### src/rtl/snn_pkg.sv
// snn_pkg: shared types and constants for the SNN learning sequencer.
//   state_t       sequencer states
//   REW_POS/NEG   reward codes (any other code means "no reward")
//   WMAX/WMIN     saturation limits of a 5-bit signed weight
//   W_AN1..W_BN2  weight slot indices (input->neuron)
package snn_pkg;

    typedef enum logic [2:0] {
        IDLE,
        WAIT_S,
        LOAD,
        EVAL,
        WAIT_R,
        UPDATE
    } state_t;

    localparam logic [1:0] REW_POS = 2'b01;
    localparam logic [1:0] REW_NEG = 2'b11;

    localparam int WMAX = 15;
    localparam int WMIN = -16;

    // slot index = {pre input, post neuron}: bit1 selects A/B, bit0 selects N1/N2
    localparam int W_AN1 = 0;
    localparam int W_AN2 = 1;
    localparam int W_BN1 = 2;
    localparam int W_BN2 = 3;

endpackage

### src/rtl/snn_wsat_upd.sv
// snn_wsat_upd: combinational saturating +1 / -1 / hold step for one weight.
// Ports:
//   i_w     current weight (signed)
//   i_pre   presynaptic spike of this synapse's input
//   i_post  postsynaptic spike of this synapse's neuron
//   i_rew   latched reward code
//   o_w     next weight, clamped to the signed range of WW bits
module snn_wsat_upd
    import snn_pkg::*;
#(
    parameter int WW = 5
) (
    input  logic signed [WW-1:0] i_w,
    input  logic                 i_pre,
    input  logic                 i_post,
    input  logic [1:0]           i_rew,
    output logic signed [WW-1:0] o_w
);

    localparam logic signed [WW-1:0] L_MAX = {1'b0, {(WW-1){1'b1}}};
    localparam logic signed [WW-1:0] L_MIN = {1'b1, {(WW-1){1'b0}}};
    localparam logic signed [WW-1:0] L_ONE = 1;

    logic w_inc;
    logic w_dec;

    always_comb begin
        w_inc = i_pre && (i_rew == REW_POS) && i_post;
        // positive reward punishes a pre spike that failed to cause a post spike
        w_dec = i_pre && (((i_rew == REW_POS) && !i_post) ||
                          ((i_rew == REW_NEG) && i_post));
        o_w = i_w;
        if (w_inc && (i_w != L_MAX)) begin
            o_w = i_w + L_ONE;
        end else if (w_dec && (i_w != L_MIN)) begin
            o_w = i_w - L_ONE;
        end
    end

endmodule

### src/rtl/snn_learn_sched.sv
// snn_learn_sched: learning sequencer and weight owner for the two-input,
// two-neuron reward-modulated SNN datapath.
// Ports:
//   clk, rst                  clock, synchronous active-high reset
//   start, abort              run control (start only in IDLE; abort wins always)
//   wr_en/wr_idx/wr_data      weight preload, IDLE only
//   sample_valid/ready, sample_a/b   input sample handshake
//   dp_load, dp_in_a/b, dp_eval      datapath control
//   pre_spike, post_spike     datapath spikes, latched on last EVAL cycle
//   reward_valid, reward      reward input (01=+1, 11=-1)
//   weights                   packed {w3,w2,w1,w0}
//   busy, done, epoch         status
//
// state  | meaning
// IDLE   | waiting for start; preload writes allowed
// WAIT_S | sample_ready high, waiting for a sample
// LOAD   | one-cycle dp_load strobe
// EVAL   | dp_eval high for SETTLE cycles, spikes latched on the last one
// WAIT_R | waiting (unbounded) for reward_valid
// UPDATE | apply weight step, count epoch, loop or finish
module snn_learn_sched
    import snn_pkg::*;
#(
    parameter int WW     = 5,
    parameter int EPOCHS = 16,
    parameter int SETTLE = 2
) (
    input  logic            clk,
    input  logic            rst,
    input  logic            start,
    input  logic            abort,
    input  logic            wr_en,
    input  logic [1:0]      wr_idx,
    input  logic [WW-1:0]   wr_data,
    input  logic            sample_valid,
    output logic            sample_ready,
    input  logic [7:0]      sample_a,
    input  logic [7:0]      sample_b,
    output logic            dp_load,
    output logic [7:0]      dp_in_a,
    output logic [7:0]      dp_in_b,
    output logic            dp_eval,
    input  logic [1:0]      pre_spike,
    input  logic [1:0]      post_spike,
    input  logic            reward_valid,
    input  logic [1:0]      reward,
    output logic [4*WW-1:0] weights,
    output logic            busy,
    output logic            done,
    output logic [7:0]      epoch
);

    localparam logic [7:0] L_EPOCHS      = 8'(EPOCHS);
    localparam logic [3:0] L_SETTLE_LAST = 4'(SETTLE - 1);

    state_t               r_state;
    state_t               w_state_nxt;
    logic signed [WW-1:0] r_w [4];
    logic signed [WW-1:0] w_w_upd [4];
    logic [3:0]           r_settle;
    logic [1:0]           r_pre_q;
    logic [1:0]           r_post_q;
    logic [1:0]           r_rew;
    logic [7:0]           r_epoch;
    logic [7:0]           w_epoch_inc;
    logic [7:0]           r_in_a;
    logic [7:0]           r_in_b;
    logic                 r_done;
    logic                 w_run_done;

    assign w_epoch_inc = r_epoch + 8'd1;

    for (genvar g = 0; g < 4; g++) begin : g_upd
        // slot g: pre input = g[1], post neuron = g[0]
        snn_wsat_upd #(.WW(WW)) u_upd (
            .i_w    (r_w[g]),
            .i_pre  (r_pre_q[g / 2]),
            .i_post (r_post_q[g % 2]),
            .i_rew  (r_rew),
            .o_w    (w_w_upd[g])
        );
        assign weights[g*WW +: WW] = r_w[g];
    end

    always_ff @(posedge clk) begin
        if (rst) begin
            r_state <= IDLE;
        end else begin
            r_state <= w_state_nxt;
        end
    end

    always_comb begin
        w_state_nxt  = r_state;
        sample_ready = 1'b0;
        dp_load      = 1'b0;
        dp_eval      = 1'b0;
        w_run_done   = 1'b0;
        case (r_state)
            IDLE: begin
                if (start) w_state_nxt = WAIT_S;
            end
            WAIT_S: begin
                sample_ready = 1'b1;
                if (sample_valid) w_state_nxt = LOAD;
            end
            LOAD: begin
                dp_load     = 1'b1;
                w_state_nxt = EVAL;
            end
            EVAL: begin
                dp_eval = 1'b1;
                if (r_settle == 4'd0) w_state_nxt = WAIT_R;
            end
            WAIT_R: begin
                if (reward_valid) w_state_nxt = UPDATE;
            end
            UPDATE: begin
                if (w_epoch_inc == L_EPOCHS) begin
                    w_state_nxt = IDLE;
                    w_run_done  = 1'b1;
                end else begin
                    w_state_nxt = WAIT_S;
                end
            end
            default: w_state_nxt = IDLE;
        endcase
        if (abort) begin
            w_state_nxt = IDLE;
            w_run_done  = 1'b0;
        end
    end

    // Datapath registers; every update is suppressed by abort so that an
    // aborted cycle leaves weights, epoch and latches untouched.
    always_ff @(posedge clk) begin
        if (rst) begin
            for (int k = 0; k < 4; k++) r_w[k] <= '0;
            r_settle <= '0;
            r_pre_q  <= '0;
            r_post_q <= '0;
            r_rew    <= '0;
            r_epoch  <= '0;
            r_in_a   <= '0;
            r_in_b   <= '0;
            r_done   <= 1'b0;
        end else begin
            r_done <= w_run_done;
            if (!abort) begin
                case (r_state)
                    IDLE: begin
                        if (wr_en) r_w[wr_idx] <= wr_data;
                        if (start) r_epoch <= '0;
                    end
                    WAIT_S: begin
                        if (sample_valid) begin
                            r_in_a <= sample_a;
                            r_in_b <= sample_b;
                        end
                    end
                    LOAD: begin
                        r_settle <= L_SETTLE_LAST;
                    end
                    EVAL: begin
                        if (r_settle == 4'd0) begin
                            r_pre_q  <= pre_spike;
                            r_post_q <= post_spike;
                        end else begin
                            r_settle <= r_settle - 4'd1;
                        end
                    end
                    WAIT_R: begin
                        if (reward_valid) r_rew <= reward;
                    end
                    UPDATE: begin
                        for (int k = 0; k < 4; k++) r_w[k] <= w_w_upd[k];
                        r_epoch <= w_epoch_inc;
                    end
                    default: ;
                endcase
            end
        end
    end

    assign busy    = (r_state != IDLE);
    assign done    = r_done;
    assign epoch   = r_epoch;
    assign dp_in_a = r_in_a;
    assign dp_in_b = r_in_b;

endmodule

### config.mk
export PLATFORM = ihp-sg13g2
export DESIGN_NAME = snn_learn_sched
export DESIGN_NICKNAME = d
export VERILOG_FILES = /design/src/rtl/snn_pkg.sv /design/src/rtl/snn_wsat_upd.sv /design/src/rtl/snn_learn_sched.sv
export SDC_FILE = /design/constraint.sdc
export NUM_CORES = 1
export LEC_CHECK = 0
export ABC_CLOCK_PERIOD_IN_PS = 2550
export BUFFER_PORTS_ARGS = -buffer_cell sg13g2_buf_4
export CAP_MARGIN = 20
export CORE_ASPECT_RATIO = 2
export CORE_MARGIN = 30
export CORE_UTILIZATION = 50
export CTS_CLUSTER_SIZE = 4
export DETAILED_ROUTE_END_ITERATION = 12
export GPL_TIMING_DRIVEN = 1
export PLACE_DENSITY = 0.84
export SKIP_CTS_REPAIR_TIMING = 1
export SLEW_MARGIN = 20
export SYNTH_ARGS = -nofsm -noshare
export SYNTH_HDL_FRONTEND = slang
export SYNTH_HIERARCHICAL = 1
export SYNTH_SLANG_ARGS = --single-unit
export TNS_END_PERCENT = 5
### constraint.sdc
create_clock -name clk -period 2.55 [get_ports clk]
set_input_delay 0 -clock clk [delete_from_list [all_inputs] [get_ports clk]]
set_output_delay 0 -clock clk [all_outputs]
set_load 0.005 [all_outputs]
==> out/qor.csv, run 1 <==
stage,metric,value,unit
critical_path,cp.required,2710,ps
power_and_ir_drop,p_per_area,277,nW/um^2
placed_design,portBuffers,84,
timing,fin_crit_sh,60.1,%
power_and_ir_drop,vdd_drop_max,7.54,mV
die,tap_cells,0,
min_path,hp-class,input port to flop,
power_and_ir_drop,p_leak,337,nW
placed_design,dp_hpwl,14200,um
cts,cts_sinks,58,
routing,via_per_inst,6.12,
final_layout,nFillCells,604,
routing,drtIter0Drc,357,
synth,synth-seq-cells,58,
synth,yosysWarnings,7,
routing,ant_nets,0,
timing,finalClockSkew,4.61,ps
die,initial_core_util,50.5,%
synth,yosysUniqueCellTypes,39,
synth,synth_area,7020,sq um
timing,setup_tns,0,ps
final_layout,mostFrequentLayoutCells,"buf_4, dfrbpq_1, tiehi, a21oi_1, inv_1",
timing,layout_setup_ws,1020,ps
final_layout,area_delta_synth_final,40.3,%
die,rows,44,
final_layout,multiInputGateArea,3710,sq um
die,die_y,228,um
final_layout,regArea,2840,sq um
cts,clk_latency,290,ps
synth,synth.avg_cell_area,14.7,sq um
final_layout,n_antenna_cell,0,
cts,cts_tree,built,
timing,hold_viol_final,0,
final_layout,fin_util,70.9,%
timing,drv_fanout,1,
synth,ys_seq_area_share,40.5,%
final_layout,drive_above_1_share,17.8,%
critical_path,cp-end-kind,flop,
cts,htreeDepth,4,
timing,maxSlewHeadroom,84.0,%
grt,grt_max_degree,17,
die,core,13900,sq um
routing,routedWlPerCell,27.2,um
critical_path,worstPathArrival,1690,ps
timing,tightest_slew,402,ps
grt,grt_pass1_wl,26700,um
die,io_pins,85,
timing,fin_crit,1530,ps
synth,postSynthCellCount,478,
final_layout,layout_commonest_cell,buf_4,
timing,max_freq,0.653,GHz
run,cap_violations,0,
critical_path,start_kind,flop,
status,violations,fanout limit,
routing,drc,0,
timing,setup_viol_count_final,0,
grt,grt_pass1_vias,3803,
cts,cts-root-buf,buf_8,
cts,clk_pin_slew,30,ps
critical_path,crit_fanout,8,
placed_design,gp_congestion,0.556,
grt,grt_usage,7.50,%
die,die_x,144,um
cts,cts_buffers,17,
timing,fin_hold_ws,23.7,ps
placed_design,post-place-ws,1060,ps
routing,num_vias,4150,
grt,overflow,0,
die,dieArea,32700,sq um
grt,antenna_found_initial,0,
final_layout,fin_nets,710,
status,run_status,"complete, but fails checks",
cts,cts_buffer_depth,2,
timing,rsz0062_at_grt,no,
timing,drv_slew,0,
routing,drt_pass1_iterations,5,
critical_path,crit_type,flop to flop,
routing,routed_wl,18400,um
-- routing by layer --
metal   track usage, %  up-vias  routed length [um]
Metal5               0        -                   0
Metal2            20.9     1916               10400
Metal3            10.1      147                7160
Metal1               -     2087                   -
Metal4           0.139        0                 878
-- registers in the layout, summed over array words and instances (netlist names) --
| name | count |
|---|---|
| r_state | 3 |
| r_settle | 4 |
| r_rew | 2 |
| epoch | 8 |
| done | 1 |
| dp_in_b | 8 |
| r_post_q | 2 |
| dp_in_a | 8 |
| r_pre_q | 2 |
| r_w | 20 |
-- per-stage QoR --
| stage | cell area (sq um) | power (W) | instances |
|---|---|---|---|
| global route | 9850 | 0.00280 | 678 |
| CTS | 9400 | 0.00271 | 650 |
| detailed placement | 8610 | 0.00140 | 627 |
| global placement | 8610 | 0.00140 | 627 |
| floorplan | 7440 | 0.00133 | 535 |
| finish | 9850 | 0.00273 | 678 |
-- cell usage after synthesis, drive strengths merged --
cell type / n / share of area, %
and2: 14 / 1.9
nand4: 7 / 1.1
or2: 11 / 1.5
and3: 5 / 0.90
xnor2: 1 / 0.21
mux4: 3 / 1.6
o21ai: 40 / 5.2
nor3: 24 / 3.3
nand3b: 5 / 0.90
xor2: 4 / 0.83
a21oi: 51 / 6.6
dfrbpq: 58 / 40
nor4: 15 / 2.9
and4: 3 / 0.62
or3: 5 / 0.90
inv: 40 / 3.1
nand2b: 42 / 5.5
mux2: 8 / 2.1
nand3: 10 / 1.3
or4: 5 / 1.0
buf: 21 / 3.6
a221oi: 10 / 2.1
nand2: 36 / 3.8
tiehi: 1 / 0.10
a21o: 7 / 1.3
nor2: 13 / 1.6
nor2b: 17 / 2.4
a22oi: 22 / 3.4
-- worst max-delay path: stages (launching register included) --
cell and delay [ps]:
dfrbpq_1 280, buf_1 240, xor2_1 190, nor4_1 270
a21oi_1 130, o21ai_1 120, a22oi_1 110, o21ai_1 60
-- cells by family (layout without fill, tap and decap cells) --
kind of cell              count (synthesis)  in the layout  share of synthesized area (%)
and+or+nand+nor                         212            212                           29.5
AOI/OAI and AO/OA                       130            130                           18.5
buffers and inverters                    61            204                           6.67
DFF                                      58             58                           40.5
muxes                                    11             11                           3.70
xor gates and xnor gates                  5              5                           1.03
other                                     1             58                          0.103
-- path summary, 6_finish.rpt --
check / slack, ps / start / end / cells after the start
worst min-delay path: 20 / wr_idx[1] / r_w[0][0] / 4
worst max register to register: 1020 / r_rew[1] / r_w[0][2] / 7
worst max-delay path: 1020 / r_rew[1] / r_w[0][2] / 7
worst min register to register: 290 / r_settle[3] / r_settle[3] / 2
-- cell type report --
class / count / share of cell area [%]
tie: 58 / 4.27
clock inverter: 6 / 0.331
clock buffer: 17 / 7.60
timing repair buffer: 141 / 19.1
sequential: 58 / 28.8
multi-input combinational: 358 / 37.6
inverter: 40 / 2.21
-- power by group --
group / internal [W] / total [W] / switching, W
Combinational: 0.0000874 / 0.000166 / 0.0000785
Clock: 0.000944 / 0.00130 / 0.000359
Sequential: 0.00125 / 0.00126 / 0.0000105
Total: 0.00228 / 0.00273 / 0.000448
No activity file was read; power rests on OpenSTA's default activity.
==> inputs of run 2 (changes only) <==
--- a/config.mk
+++ b/config.mk
@@ -5,7 +5,7 @@
 export SDC_FILE = /design/constraint.sdc
 export NUM_CORES = 1
 export LEC_CHECK = 0
-export ABC_CLOCK_PERIOD_IN_PS = 2550
+export ABC_CLOCK_PERIOD_IN_PS = 1500
 export BUFFER_PORTS_ARGS = -buffer_cell sg13g2_buf_4
 export CAP_MARGIN = 20
 export CORE_ASPECT_RATIO = 2
==> constraint.sdc (replaced) <==
create_clock -name clk -period 1.5 [get_ports clk]
set_input_delay 0 -clock clk [delete_from_list [all_inputs] [get_ports clk]]
set_output_delay 0 -clock clk [all_outputs]
set_load 0.005 [all_outputs]
==> run 2 against run 1 <==
Effect of this change: the run still ends with fanout limit unresolved; maximum frequency is 19% higher; wire length is 1.9% lower; die area stayed put; core utilization is 0.29 points higher; hold slack better by 11 ps; design area is 0.41% higher; register-to-register slack worse by 810 ps.
==> out/qor.csv, run 2 (same netlist as run 1, synthesis figures left out) <==
stage,metric,value,unit,change
power_and_ir_drop,p_per_area,467,nW/um^2,+69%
die,rows,44,,unchanged
status,run_status,"complete, but fails checks",,
timing,fin_crit,1290,ps,-241 ps
timing,max_freq,0.775,GHz,+19%
critical_path,reg2reg_to,r_w[3][2],,
critical_path,cp-end-kind,flop,,
routing,wl_metal2,9830,um,-5.4%
min_path,hold_end,r_w[2][1],,
critical_path,ff2ff_path_depth,6,,-1
final_layout,drive_above_1_share,18.2,%,+0.34 points
grt,grt_pass1_vias,3817,,+0.37%
timing,finalClockSkew,7.33,ps,+2.72 ps
run,cap_violations,0,,unchanged
final_layout,mostFrequentLayoutCells,"buf_4, dfrbpq_1, tiehi, a21oi_1, inv_1",,
routing,route.metal4.wl,1210,um,+38%
cts,cts_buffer_depth,2,,unchanged
power_and_ir_drop,seqPwrFrac,46.4,%,+0.2 points
routing,drtIter0Drc,252,,-29%
timing,rsz0062_at_grt,no,,
routing,drc,0,,unchanged
routing,num_vias,4205,,+1.3%
timing,tightest_slew,386,ps,-15.8 ps
placed_design,post-place-ws,235,ps,-823 ps
final_layout,fin_nets,714,,+0.56%
final_layout,n_antenna_cell,0,,unchanged
power_and_ir_drop,p_leak,328,nW,-2.8%
critical_path,start_kind,flop,,
power_and_ir_drop,p_int,0.00388,W,+70%
final_layout,regMostFlops,r_w,,
grt,overflow,0,,unchanged
critical_path,crit_fanout,8,,unchanged
power_and_ir_drop,vdd_drop_max,13.0,mV,+73%
timing,fin_crit_sh,86.0,%,+26 points
min_path,hold_path_startpoint,wr_idx[0],,
critical_path,crit_type,flop to flop,,
final_layout,area_delta_synth_final,40.9,%,
timing,drv_fanout,1,,unchanged
timing,layout_setup_ws,210,ps,-809 ps
grt,grt_usage,7.33,%,-0.17 points
cts,cts-root-buf,buf_8,,
power_and_ir_drop,p_comb_share,6.1,%,about the same
critical_path,r2r_start,r_rew[0],,
routing,via_per_inst,6.17,,+0.73%
die,initial_core_util,50.5,%,unchanged
routing,routedWlPerCell,26.5,um,-2.4%
min_path,holdPathStages,4,,unchanged
critical_path,reg2reg_slack,210,ps,-810 ps
critical_path,worstPathArrival,1440,ps,-250 ps
grt,grt_pass1_wl,26000,um,-2.6%
cts,clk_latency,300,ps,about the same
grt,grt_max_degree,17,,unchanged
placed_design,gp_congestion,0.549,,-1.3%
power_and_ir_drop,fin_total_pwr,0.00462,W,+69%
power_and_ir_drop,sw_frac_of_total,16.1,%,-0.37 points
timing,maxSlewHeadroom,84.6,%,+0.63 points
power_and_ir_drop,power.clock.fraction,47.5,%,-0.3 points
die,die_y,228,um,unchanged
power_and_ir_drop,power.switching,0.000742,W,+65%
cts,clk_pin_slew,30,ps,about the same
timing,setup_viol_count_final,0,,unchanged
placed_design,dp_hpwl,14200,um,-0.35%
cts,cts_tree,built,,
die,core,13900,sq um,unchanged
final_layout,layout_commonest_cell,buf_4,,
die,die_x,144,um,unchanged
routing,drt_pass1_iterations,4,,-1
die,tap_cells,0,,unchanged
timing,setup_tns,0,ps,unchanged
final_layout,fin_util,71.2,%,+0.29 points
cts,cts_buffers,17,,unchanged
critical_path,cp.required,1650,ps,-1060 ps
routing,wl_metal3,7050,um,-1.5%
die,dieArea,32700,sq um,unchanged
status,violations,fanout limit,,
final_layout,largest_reg_flops,20,,unchanged
min_path,hp-class,input port to flop,,
timing,drv_slew,0,,unchanged
cts,htreeDepth,4,,unchanged
timing,hold_viol_final,0,,unchanged
die,io_pins,85,,unchanged
routing,routed_wl,18100,um,-1.9%
cts,cts_sinks,58,,unchanged
placed_design,portBuffers,84,,unchanged
grt,antenna_found_initial,0,,unchanged
routing,ant_nets,0,,unchanged
[run 2: how the worst max path moves through the flow]
stage / from / to / slack [ps] / cells past startpoint
after floorplan: r_rew[1] / r_w[3][2] / 330 / 6
after global placement: r_rew[0] / r_w[3][2] / 250 / 6
after detailed placement: r_rew[0] / r_w[3][2] / 230 / 6
after CTS: r_rew[0] / r_w[3][2] / 230 / 6
after global routing: r_rew[0] / r_w[3][2] / 90 / 6
final: r_rew[0] / r_w[3][2] / 210 / 6
[run 2: layer usage]
layer	global-route usage (%)	vias up	share of wire [%]
Metal1	-	2092	-
Metal2	20.2	1917	54
Metal3	10.0	196	39
Metal4	0.125	0	6.7
Metal5	0	-	0
[run 2: area by class of cell]
class | count | area [sq um]
Clock buffer | 17 | 749
Clock inverter | 6 | 32.7
Fill cell | 636 | 4000
Inverter | 40 | 218
Multi-Input combinational cell | 358 | 3710
Sequential cell | 58 | 2840
Tie cell | 58 | 421
Timing Repair Buffer | 145 | 1930
[run 2: power by group through the flow]
stage,logic [W],clock network (W),registers [W]
2_1_floorplan,0.000111,0,0.00216
4_1_cts,0.000231,0.00223,0.00214
3_5_place_dp,0.000229,0,0.00216
5_1_grt,0.000308,0.00230,0.00214
6_report,0.000283,0.00219,0.00214
3_3_place_gp,0.000223,0,0.00216
[run 2: critical path, cell delays in order, from the launching register on]
cell	delay (ps)
dfrbpq_1	270
nand2_2	150
nor3_2	230
mux2_1	210
a221oi_1	140
a22oi_1	90
o21ai_1	60
[run 2: metrics by stage]
stage	instances	instance area, sq um	hold slack, ps
floorplan	535	7440	106
global placement	631	8650	169
detailed placement	631	8650	175
CTS	654	9440	-140
global route	682	9890	31.3
finish	682	9890	34.5
